[config.mk]
export PLATFORM = ihp-sg13g2
export DESIGN_NAME = status_display_scanner_flat
export DESIGN_NICKNAME = d
export VERILOG_FILES = /design/src/rtl/status_display_scanner_if.sv /design/src/rtl/status_display_scanner.sv /design/src/flat_wrapper.sv
export SDC_FILE = /design/constraint.sdc
export NUM_CORES = 1
export LEC_CHECK = 0
export BUFFER_PORTS_ARGS = -buffer_cell sg13g2_buf_2
export CAP_MARGIN = 25
export CORE_MARGIN = 18
export CORE_UTILIZATION = 50
export CTS_CLUSTER_DIAMETER = 30
export CTS_CLUSTER_SIZE = 8
export DETAILED_ROUTE_END_ITERATION = 10
export GPL_TIMING_DRIVEN = 0
export PLACE_DENSITY = 0.71
export SLEW_MARGIN = 20
export SYNTH_ARGS = -nofsm -noshare
export SYNTH_HDL_FRONTEND = slang
export SYNTH_SLANG_ARGS = --single-unit
[constraint.sdc]
create_clock -name clock -period 1.9 [get_ports clock]
set_input_delay 0.095 -clock clock [delete_from_list [all_inputs] [get_ports clock]]
set_output_delay 0.095 -clock clock [all_outputs]
set_load 0.005 [all_outputs]
[src/rtl/status_display_scanner_if.sv]
// Status inputs and display drive bundle for the 4-digit scanner.
interface status_display_scanner_if;
    logic [1:0] encoded_water;
    logic       conflicting_values;
    logic       splinker_bomb;
    logic       dripper_valvule;
    logic       water_supply_valvule;
    logic       segment_a, segment_b, segment_c, segment_d;
    logic       segment_e, segment_f, segment_g;
    logic       displays_point;
    logic       display_3, display_2, display_1, display_0;

    // Control side: produces status, watches the display
    modport master (
        output encoded_water, conflicting_values, splinker_bomb,
               dripper_valvule, water_supply_valvule,
        input  segment_a, segment_b, segment_c, segment_d,
               segment_e, segment_f, segment_g,
               displays_point, display_3, display_2, display_1, display_0
    );

    // Scanner side: consumes status, drives the display
    modport slave (
        input  encoded_water, conflicting_values, splinker_bomb,
               dripper_valvule, water_supply_valvule,
        output segment_a, segment_b, segment_c, segment_d,
               segment_e, segment_f, segment_g,
               displays_point, display_3, display_2, display_1, display_0
    );
endinterface

[src/rtl/status_display_scanner.sv]
// Time-multiplexed common-anode 4-digit 7-segment driver for irrigation status.
// Status is snapshotted once per frame; all outputs are registered and active-low.
module status_display_scanner #(
    parameter int SCAN_DIV    = 50000,
    parameter int BLINK_STEPS = 250
) (
    input  logic                    clock,
    input  logic                    reset,
    status_display_scanner_if.slave bus
);
    localparam int PW = $clog2(SCAN_DIV);
    localparam int BW = (BLINK_STEPS > 1) ? $clog2(BLINK_STEPS) : 1;

    // Lit-segment masks, bit order {a,b,c,d,e,f,g}
    localparam logic [6:0] G_0 = 7'b1111110;
    localparam logic [6:0] G_1 = 7'b0110000;
    localparam logic [6:0] G_2 = 7'b1101101;
    localparam logic [6:0] G_3 = 7'b1111001;
    localparam logic [6:0] G_E = 7'b1001111;
    localparam logic [6:0] G_R = 7'b0000101;
    localparam logic [6:0] G_S = 7'b1011011;
    localparam logic [6:0] G_P = 7'b1100111;
    localparam logic [6:0] G_D = 7'b0111101;
    localparam logic [6:0] G_M = 7'b0000001;
    localparam logic [6:0] G_B = 7'b0000000;

    logic [PW-1:0] presc_q;
    logic [1:0]    idx_q;
    logic [BW-1:0] blink_cnt_q;
    logic          blink_phase_q;
    logic [5:0]    snap_q;
    logic          load_pending_q;   // first edge after reset must load the snapshot

    logic [5:0]    in_vec, snap_use;
    logic          step, err;
    logic [6:0]    mask_n;
    logic [3:0]    en_n;
    logic          dp_n;

    logic [6:0]    seg_q;
    logic [3:0]    en_q;
    logic          dp_q;

    assign in_vec = {bus.encoded_water, bus.conflicting_values, bus.splinker_bomb,
                     bus.dripper_valvule, bus.water_supply_valvule};
    assign step   = (presc_q == PW'(SCAN_DIV - 1));

    // Scan timing, digit rotation, blink and frame snapshot state
    always_ff @(posedge clock) begin
        if (reset) begin
            presc_q        <= '0;
            idx_q          <= 2'd3;
            blink_cnt_q    <= '0;
            blink_phase_q  <= 1'b0;
            snap_q         <= '0;
            load_pending_q <= 1'b1;
        end else begin
            load_pending_q <= 1'b0;
            if (load_pending_q || (step && idx_q == 2'd0))
                snap_q <= in_vec;
            if (step) begin
                presc_q <= '0;
                idx_q   <= idx_q - 1'b1;
                if (blink_cnt_q == BW'(BLINK_STEPS - 1)) begin
                    blink_cnt_q   <= '0;
                    blink_phase_q <= ~blink_phase_q;
                end else begin
                    blink_cnt_q <= blink_cnt_q + 1'b1;
                end
            end else begin
                presc_q <= presc_q + 1'b1;
            end
        end
    end

    // Glyph, enable and point for the digit currently indexed. On the load edge
    // the live inputs stand in for the snapshot so the first digit is fresh.
    always_comb begin
        snap_use = load_pending_q ? in_vec : snap_q;
        err      = snap_use[3] | (snap_use[2] & snap_use[1]);
        mask_n   = G_B;
        case (idx_q)
            2'd3: begin
                if (err) mask_n = G_E;
                else case (snap_use[5:4])
                    2'd0:    mask_n = G_0;
                    2'd1:    mask_n = G_1;
                    2'd2:    mask_n = G_2;
                    default: mask_n = G_3;
                endcase
            end
            2'd2:    mask_n = err ? G_R : G_B;
            2'd1:    mask_n = err ? G_R : snap_use[2] ? G_S : snap_use[1] ? G_D : G_M;
            default: mask_n = err ? G_B : snap_use[2] ? G_P : snap_use[1] ? G_R : G_M;
        endcase
        en_n = 4'b1111;
        if (!(err && blink_phase_q))
            en_n[idx_q] = 1'b0;
        dp_n = ~((idx_q == 2'd3) & snap_use[0] & ~err);
    end

    // Registered active-low outputs; dark while in reset
    always_ff @(posedge clock) begin
        if (reset) begin
            seg_q <= '1;
            en_q  <= '1;
            dp_q  <= 1'b1;
        end else begin
            seg_q <= ~mask_n;
            en_q  <= en_n;
            dp_q  <= dp_n;
        end
    end

    assign bus.segment_a      = seg_q[6];
    assign bus.segment_b      = seg_q[5];
    assign bus.segment_c      = seg_q[4];
    assign bus.segment_d      = seg_q[3];
    assign bus.segment_e      = seg_q[2];
    assign bus.segment_f      = seg_q[1];
    assign bus.segment_g      = seg_q[0];
    assign bus.displays_point = dp_q;
    assign bus.display_3      = en_q[3];
    assign bus.display_2      = en_q[2];
    assign bus.display_1      = en_q[1];
    assign bus.display_0      = en_q[0];
endmodule

[src/flat_wrapper.sv]
// flat-port wrapper written by rule: the top's interface ports become plain ports
module status_display_scanner_flat 
#(
    parameter int SCAN_DIV    = 50000,
    parameter int BLINK_STEPS = 250
)
  (clock, reset, bus_encoded_water, bus_conflicting_values, bus_splinker_bomb, bus_dripper_valvule, bus_water_supply_valvule, bus_segment_a, bus_segment_b, bus_segment_c, bus_segment_d, bus_segment_e, bus_segment_f, bus_segment_g, bus_displays_point, bus_display_3, bus_display_2, bus_display_1, bus_display_0);
  status_display_scanner_if bus_i ();
  input  logic clock;
  input  logic reset;
  input wire logic [$bits(bus_i.encoded_water)-1:0] bus_encoded_water;
  input wire logic [$bits(bus_i.conflicting_values)-1:0] bus_conflicting_values;
  input wire logic [$bits(bus_i.splinker_bomb)-1:0] bus_splinker_bomb;
  input wire logic [$bits(bus_i.dripper_valvule)-1:0] bus_dripper_valvule;
  input wire logic [$bits(bus_i.water_supply_valvule)-1:0] bus_water_supply_valvule;
  output wire logic [$bits(bus_i.segment_a)-1:0] bus_segment_a;
  output wire logic [$bits(bus_i.segment_b)-1:0] bus_segment_b;
  output wire logic [$bits(bus_i.segment_c)-1:0] bus_segment_c;
  output wire logic [$bits(bus_i.segment_d)-1:0] bus_segment_d;
  output wire logic [$bits(bus_i.segment_e)-1:0] bus_segment_e;
  output wire logic [$bits(bus_i.segment_f)-1:0] bus_segment_f;
  output wire logic [$bits(bus_i.segment_g)-1:0] bus_segment_g;
  output wire logic [$bits(bus_i.displays_point)-1:0] bus_displays_point;
  output wire logic [$bits(bus_i.display_3)-1:0] bus_display_3;
  output wire logic [$bits(bus_i.display_2)-1:0] bus_display_2;
  output wire logic [$bits(bus_i.display_1)-1:0] bus_display_1;
  output wire logic [$bits(bus_i.display_0)-1:0] bus_display_0;
  assign bus_i.encoded_water = bus_encoded_water;
  assign bus_i.conflicting_values = bus_conflicting_values;
  assign bus_i.splinker_bomb = bus_splinker_bomb;
  assign bus_i.dripper_valvule = bus_dripper_valvule;
  assign bus_i.water_supply_valvule = bus_water_supply_valvule;
  assign bus_segment_a = bus_i.segment_a;
  assign bus_segment_b = bus_i.segment_b;
  assign bus_segment_c = bus_i.segment_c;
  assign bus_segment_d = bus_i.segment_d;
  assign bus_segment_e = bus_i.segment_e;
  assign bus_segment_f = bus_i.segment_f;
  assign bus_segment_g = bus_i.segment_g;
  assign bus_displays_point = bus_i.displays_point;
  assign bus_display_3 = bus_i.display_3;
  assign bus_display_2 = bus_i.display_2;
  assign bus_display_1 = bus_i.display_1;
  assign bus_display_0 = bus_i.display_0;
  status_display_scanner #(.SCAN_DIV(SCAN_DIV), .BLINK_STEPS(BLINK_STEPS)) u_core (.clock(clock), .reset(reset), .bus(bus_i));
endmodule
After elaboration in Yosys (flattened, before gate mapping)

Cells that the tools add are included.

Register bits after elaboration: 46
Input port bits: 8
Output and inout port bits: 12

Add/sub/neg operators: 3
$lt $le $gt $ge: 2
Equal/unequal tests: 7
Muxes and demuxes: 15
Bitwise operators: 9
Reduce and logical (&&, ||, !) cells: 9

Operators by type and width:

| operator              | number |
|---|---|
| $pmux 7 s3            | 2 |
| $mux 7                | 5 |
| $add 16x1->16 const B | 1 |
| $eq 16x16->1 const B  | 1 |
| $mux 6                | 2 |
| $add 8x1->8 const B   | 1 |
| $eq 8x8->1 const B    | 1 |
| $mux 8                | 1 |
| $not 7->7             | 1 |
| $eq 2x2->1 const B    | 3 |
| $mux 3                | 2 |
| $eq 2x1->1 const B    | 2 |
| $logic_not 2->1       | 2 |
| $not 4->4             | 1 |
| $reduce_or 2->1       | 2 |
| $and 1x1->1           | 3 |
| $logic_and 1x1->1     | 3 |
| $lt 2x3->1 const B    | 1 |
| $not 1->1             | 3 |
| $demux 1 s2           | 1 |
| $ge 2x1->1 const B    | 1 |
| $mux 1                | 2 |
| $reduce_and 2->1      | 1 |
| $sub 2x1->2 const B   | 1 |
| 2 further kinds       | 2 |

Logic depth before layout (Yosys ltp)

Gate-level depths: netlist of the first run.

Depth after elaboration: 6
Depth in mapped cells: 7

Least setup slack after synthesis of the first run

Ideal clock, no wire load.

Path kind: register -> register
Start: register u_core.presc_q[0]
End: register u_core.snap_q[0]
Setup time: 0.118 ns
Arrival time: 1.150 ns
Data required time: 1.782 ns
Path slack: 0.632 ns
Cell stages (with the launch flop): 7
Path through: dfrbpq_1 > nand4_1 > nor4_2 > and2_1 > buf_8 > a21oi_2 > mux2_1

Longest elaborated chain between the ends: 3

RTL lines:

| what                     | line                         | source |
|---|---|---|
| start: declaration       | status_display_scanner.sv:27 | `logic [PW-1:0] presc_q;` |
| start signal: assignment | status_display_scanner.sv:71 | `presc_q <= presc_q + 1'b1;` |
| $eq 16x16->1             | status_display_scanner.sv:46 | `assign step = (presc_q == PW'(SCAN_DIV - 1));` |
| $logic_and 1x1->1        | status_display_scanner.sv:59 | `if (load_pending_q \|\| (step && idx_q == 2'd0))` |
| $logic_or 1x1->1         | status_display_scanner.sv:59 |  |
| end signal: assignment   | status_display_scanner.sv:60 | `snap_q <= in_vec;` |
| end: declaration         | status_display_scanner.sv:31 | `logic [5:0] snap_q;` |

Every way passes these cells.
A chain may end at the register's enable or synchronous reset.

Worst setup path in the final report of the first run

Start: register u_core.presc_q[0]
End: register u_core.presc_q[7]

Longest elaborated chain between the ends: 2
Elaborated cells on any way between the ends: 3
Classes of those cells: 1 x add/sub; 1 x eq/ne; 1 x reduce/logical

RTL lines:

| what |
|---|
| branches (longest 2 deep; another with $add 16x1->16) |

Several ways; the timed one is not identified.

==> results.cfg, run 1 <==
[cells_and_area]
final-instance-count-excl-fill = 324
insertedDiodeCount = 0
fraction_of_layout_instances_using_a_drive_strength_above_1_pct = 10.8
final_cell_mix = sg13g2_dfrbpq_1, sg13g2_tiehi, sg13g2_nor2_1
syn2layout_area_growth_pct = 17.0
nNetsFinal = 332
num-fill-cells = 426

[floorplan]
row_count = 23
taps = 0
design.die.area_um2 = 16300
dieWidth_um = 128
initial_core_util_pct = 52.9
pin_count = 20
die_height_um = 128
core-area_um2 = 7930

[sta]
max-slew-margin-rel_pct = 85.3
rsz0062_at_grt = false
period_minus_slack_ns = 1.62
finalSetupViolCount = 0
fmax_ghz = 0.617
fin_crit_sh_pct = 85.3
fin_setup_tns_ns = 0
drv_slew = 0
fanout_violations = 0
worst_clock_skew_ns = 0.00544
final_hold_viol_count = 0
worst_slew_pin_slew_ns = 0.369

[route]
firstDrtPassIters = 4
finalWirelength_um = 5910
drt_iter0_markers = 58
wl_per_cell_um = 18.3
avg_vias_per_cell = 5.24
num_vias = 1699
detail-route-antenna-nets = 0
post-route-drc-count = 0

[pwr]
fin_total_pwr_uw = 1800
reported_leakage_power_uw = 0.208
pwr_cell_area_nw_per_um2 = 367
vdd.ir_drop.worst_v = 0.00603

[flow_run]
max_capacitance_violation_count = 0

[clocking]
tritoncts_clock_tree = done
clock-root-buffer = sg13g2_buf_4
htree_levels = 3
cts_made_buffers = 9
clock-sinks = 46
clkTransAtPathRegs_ns = 0.05
insertion_delay_ns = 0.23
cts.path.max_buffers = 2

[placement]
place.port_buffers = 19
routabilityCongestion = 0.455
place_inst = 312
dp.final_hpwl_um = 4580

[critical_path]
timing.critical_path.fanout_max = 8
timing.critical_path.slowest_stage_cell = sg13g2_nand4_1
worstPathCellList = nand4_1 -> nor4_2 -> and2_1 -> buf_8 -> or2_1 -> buf_4 -> buf_1 -> nor2_1
r2r_slack_ns = 0.28
max_stage_delay_ns = 0.34
r2r-start = u_core.presc_q[0]
worst_ep_required_time_ns = 2.01
r2r-end = u_core.presc_q[7]
setup.worst_path.start_class = flop
critical_path.endpoint_type = flop
crit_arrival_ns = 1.73
reg2regPathDepth = 8
timing.setup.critical_path_class = flop to flop

[run_status]
status = finished, final reports clean

[logic_synthesis]
netlist_top_cells_area = sg13g2_dfrbpq_1, sg13g2_nor2_1, sg13g2_mux2_1
synth_top_area_share_pct = 53.7
yosys.area.top_type = sg13g2_dfrbpq_1
synthesis.area_um2 = 4190
synthDistinctLibCells = 32
yosys_register_bits = 46
synth.avg_cell_area_um2 = 17.5
ys_seq_area_share_pct = 53.7
ys.warnings.count = 1
syn-instance-count = 240

[hold_path]
hold_path_class = input pin to flop
hold-path-endpoint = u_core.snap_q[0]
hold_path_depth = 3
worstHoldStart = bus_water_supply_valvule

[global_routing]
vias_in_the_first_global_route = 1767
groute.usage.overall_pct = 5.52
global_route.usage.metal4_pct = 0
metal2_usage_pct = 13.8
top_usage_layer = Metal2
initial_antenna_violation_count = 0
use_metal3_pct = 8.85
grt_start_max_net_pins = 9
global_route.overflow_total = 0
global_route_wire_length_before_repair_um = 9950
-- metal layers --
metal | vias up | routed length (um)
Metal1 | 972 | -
Metal2 | 708 | 3170
Metal3 | 19 | 2670
Metal4 | 0 | 72
Metal5 | - | 0
-- layout make-up --
| type | instances | area [um^2] | area share (%) |
|---|---|---|---|
| Sequential cell | 46 | 2250 | 45.9 |
| Clock buffer | 9 | 131 | 2.66 |
| Clock inverter | 2 | 10.9 | 0.222 |
| Multi-Input combinational cell | 173 | 1780 | 36.3 |
| Tie cell | 46 | 334 | 6.80 |
| Inverter | 10 | 54.4 | 1.11 |
| Timing Repair Buffer | 28 | 247 | 5.03 |
| Buffer | 10 | 98.0 | 2.00 |
-- cell families (layout without fill, tap and decap cells) --
| family | after synthesis | after routing | share of synthesized area, % |
|---|---|---|---|
| flip-flops | 46 | 46 | 53.7 |
| other | 1 | 46 | 0.173 |
| multiplexers | 10 | 10 | 4.33 |
| AND/OR/NAND/NOR | 105 | 105 | 22.4 |
| AO/OA/AOI/OAI | 40 | 40 | 9.52 |
| XOR/XNOR | 18 | 18 | 6.23 |
| buffers and inverters | 20 | 59 | 3.63 |
-- cells in the mapped netlist --
cell type / n
sg13g2_a21o_1: 6
sg13g2_a21oi_1: 18
sg13g2_a21oi_2: 1
sg13g2_a221oi_1: 1
sg13g2_a22oi_1: 2
sg13g2_and2_1: 4
sg13g2_and3_1: 3
sg13g2_buf_1: 7
sg13g2_buf_2: 1
sg13g2_buf_4: 1
sg13g2_buf_8: 1
sg13g2_dfrbpq_1: 46
sg13g2_inv_1: 10
sg13g2_mux2_1: 10
sg13g2_nand2_1: 21
sg13g2_nand2b_1: 4
sg13g2_nand3_1: 9
sg13g2_nand3b_1: 1
sg13g2_nand4_1: 4
sg13g2_nor2_1: 26
sg13g2_nor2_2: 1
sg13g2_nor2b_1: 16
sg13g2_nor3_1: 6
sg13g2_nor4_1: 1
sg13g2_nor4_2: 2
sg13g2_o21ai_1: 12
sg13g2_or2_1: 3
sg13g2_or3_1: 1
sg13g2_or4_1: 3
sg13g2_tiehi: 1
sg13g2_xnor2_1: 9
sg13g2_xor2_1: 9
-- worst max path at each step --
stage	slack, ns	end	from	cells past startpoint
floorplan	0.63	u_core.snap_q[0]	u_core.presc_q[0]	6
global placement	0.41	u_core.blink_cnt_q[5]	u_core.presc_q[0]	5
detailed placement	0.27	u_core.presc_q[7]	u_core.presc_q[0]	8
CTS	0.26	u_core.presc_q[13]	u_core.presc_q[0]	8
global route	0.10	u_core.presc_q[13]	u_core.presc_q[0]	8
finish	0.28	u_core.presc_q[7]	u_core.presc_q[0]	8
-- power breakdown --
group	internal [uW]	total [uW]	switching, uW
combinational	47.3	102	54.7
sequential	1310	1320	7.67
clock	177	380	203
-- worst max-delay path, delay by kind of cell (launching register included) --
kind                   cells  cell delay, ns
flip-flops                 1            0.23
buffers and inverters      3            0.36
AND/OR/NAND/NOR            5            0.91
-- flip-flops by register name, summed over array words and instances, names as in the netlist --
name,cells
u_core.bus.displays_point,1
u_core.presc_q,16
u_core.seg_q,7
u_core.en_q,4
u_core.snap_q,6
u_core.blink_phase_q,1
u_core.blink_cnt_q,8
u_core.idx_q,2
u_core.load_pending_q,1
-- repair_timing --
item	in CTS	in global routing
hold buffers	1	0
resized for setup	0	0
endpoints found under the setup margin	0	0
endpoints found under the hold margin	1	0
setup buffers	0	0
-- per-stage QoR --
step	worst slack (ns)	util, %	area (um^2)	hold slack [ns]
floorplan	0.632	-	4520	0.127
global placement	0.407	59.2	4690	0.212
detailed placement	0.272	59.9	4750	0.213
CTS	0.261	61.9	4910	0.126
global route	0.103	61.9	4910	0.116
finish	0.280	61.9	4910	0.134
Note: power is estimated with default switching activity, not from simulation.
==> inputs of run 2 (changes only) <==
--- a/config.mk
+++ b/config.mk
@@ -6,7 +6,8 @@
 export NUM_CORES = 1
 export LEC_CHECK = 0
 export BUFFER_PORTS_ARGS = -buffer_cell sg13g2_buf_2
-export CAP_MARGIN = 25
+export CAP_MARGIN = 20
+export CORE_ASPECT_RATIO = 1.1
 export CORE_MARGIN = 18
 export CORE_UTILIZATION = 50
 export CTS_CLUSTER_DIAMETER = 30
==> results.cfg, run 2 (same netlist as run 1, synthesis figures left out) <==
[sta]
fin_setup_tns_ns = 0
finalSetupViolCount = 0
max-slew-margin-rel_pct = 84.9
fanout_violations = 0
worst_clock_skew_ns = 0.00640
worst_slew_pin_slew_ns = 0.379
hold-worst-slack_ns = 0.139
period_minus_slack_ns = 1.61
fmax_ghz = 0.619
rsz0062_at_grt = false
drv_slew = 0
final_hold_viol_count = 0
fin_crit_sh_pct = 85.0

[cells_and_area]
insertedDiodeCount = 0
largest_register_ffs = 16
final_cell_mix = sg13g2_dfrbpq_1, sg13g2_tiehi, sg13g2_nor2_1
num-fill-cells = 465
fraction_of_layout_instances_using_a_drive_strength_above_1_pct = 10.8
fin_area_um2 = 4910
max_flop_register = u_core.presc_q
syn2layout_area_growth_pct = 17.0
largest_registers_in_the_final_layout = u_core.presc_q: 16 flops, u_core.blink_cnt_q: 8 flops, u_core.seg_q: 7 flops
nNetsFinal = 332

[pwr]
pwr_cell_area_nw_per_um2 = 367
fin_total_pwr_uw = 1800
reported_leakage_power_uw = 0.222
vdd.ir_drop.worst_v = 0.00604

[run_status]
status = finished, final reports clean

[route]
detail-route-antenna-nets = 0
firstDrtPassIters = 4
post-route-drc-count = 0
num_vias = 1701
wl_per_cell_um = 18.6
finalWirelength_um = 6040
drt_iter0_markers = 113
avg_vias_per_cell = 5.25

[clocking]
htree_levels = 3
cts_made_buffers = 9
clkTransAtPathRegs_ns = 0.05
clock-root-buffer = sg13g2_buf_4
clock-sinks = 46
cts.path.max_buffers = 2
tritoncts_clock_tree = done
insertion_delay_ns = 0.23
cts-resized-gates = 0

[critical_path]
max_stage_delay_ns = 0.35
worstPathCellList = nand4_1 -> nor4_2 -> and2_1 -> buf_8 -> or2_1 -> buf_4 -> buf_1 -> nor2_1
crit_arrival_ns = 1.72
timing.critical_path.slowest_stage_cell = sg13g2_nand4_1
worst_ep_required_time_ns = 2.01
timing.setup.critical_path_class = flop to flop
critical_path.endpoint_type = flop
setup.worst_path.start_class = flop
timing.critical_path.fanout_max = 8

[floorplan]
row_count = 25
taps = 0
core-area_um2 = 8210
dieWidth_um = 123
pin_count = 20
initial_core_util_pct = 51.1
design.die.area_um2 = 16300
die_height_um = 132

[placement]
place.port_buffers = 19
dp.final_hpwl_um = 4620
detailed_place.area_um2 = 4750
routabilityCongestion = 0.458

[global_routing]
grt_start_max_net_pins = 9
groute.usage.overall_pct = 5.58
global_route_wire_length_before_repair_um = 10400
initial_antenna_violation_count = 0
global_route.overflow_total = 0
vias_in_the_first_global_route = 1806

[hold_path]
hold_path_class = input pin to flop

[flow_run]
max_capacitance_violation_count = 0
run 2: final cells by class:
cell class | count | area [um^2] | area share, %
Buffer | 10 | 98.0 | 2.00
Clock buffer | 9 | 131 | 2.66
Clock inverter | 2 | 10.9 | 0.222
Inverter | 10 | 54.4 | 1.11
Multi-Input combinational cell | 173 | 1780 | 36.3
Sequential cell | 46 | 2250 | 45.9
Tie cell | 46 | 334 | 6.80
Timing Repair Buffer | 28 | 247 | 5.03
run 2: per-stage QoR:
| stage | util (%) | cells | worst slack [ns] |
|---|---|---|---|
| final | 59.8 | 324 | 0.285 |
| after global routing | 59.8 | 324 | 0.111 |
| after CTS | 59.8 | 324 | 0.234 |
| after detailed placement | 57.9 | 312 | 0.264 |
| after global placement | 57.1 | 304 | 0.437 |
| after floorplan | - | 285 | 0.632 |
run 2: critical path: cells and delay by family (launching register included):
family                 cells  cell delay [ns]
DFF                        1             0.23
and+or+nand+nor            5             0.91
buffers and inverters      3             0.37
run 2: final timing paths:
path	startpoint	slack, ns	end	cells past startpoint
worst max register to register	u_core.presc_q[0]	0.29	u_core.presc_q[9]	8
worst min-delay path	bus_encoded_water[0]	0.14	u_core.snap_q[4]	3
worst max-delay path	u_core.presc_q[0]	0.29	u_core.presc_q[9]	8
worst min register to register	u_core.blink_cnt_q[6]	0.32	u_core.blink_cnt_q[6]	2
run 2: repair_timing:
action                     4_1_cts  5_1_grt
hold endpoints to repair         1        0
hold buffers                     1        0
setup endpoints to repair        0        0
setup buffers                    0        0
run 2: power by group:
group	total, uW	switching [uW]	internal, uW
sequential	1320	8.11	1310
clock	382	204	177
combinational	102	54.9	47.3
total	1800	267	1530
run 2: routing by layer:
layer,global-route usage (%),wire length (um),share of wire (%),vias up
Metal2,16.2,3610,60,713
Metal5,0,3,0.050,-
Metal3,7.35,2330,39,16
Metal4,0,93,1.5,2
Metal1,-,-,-,970
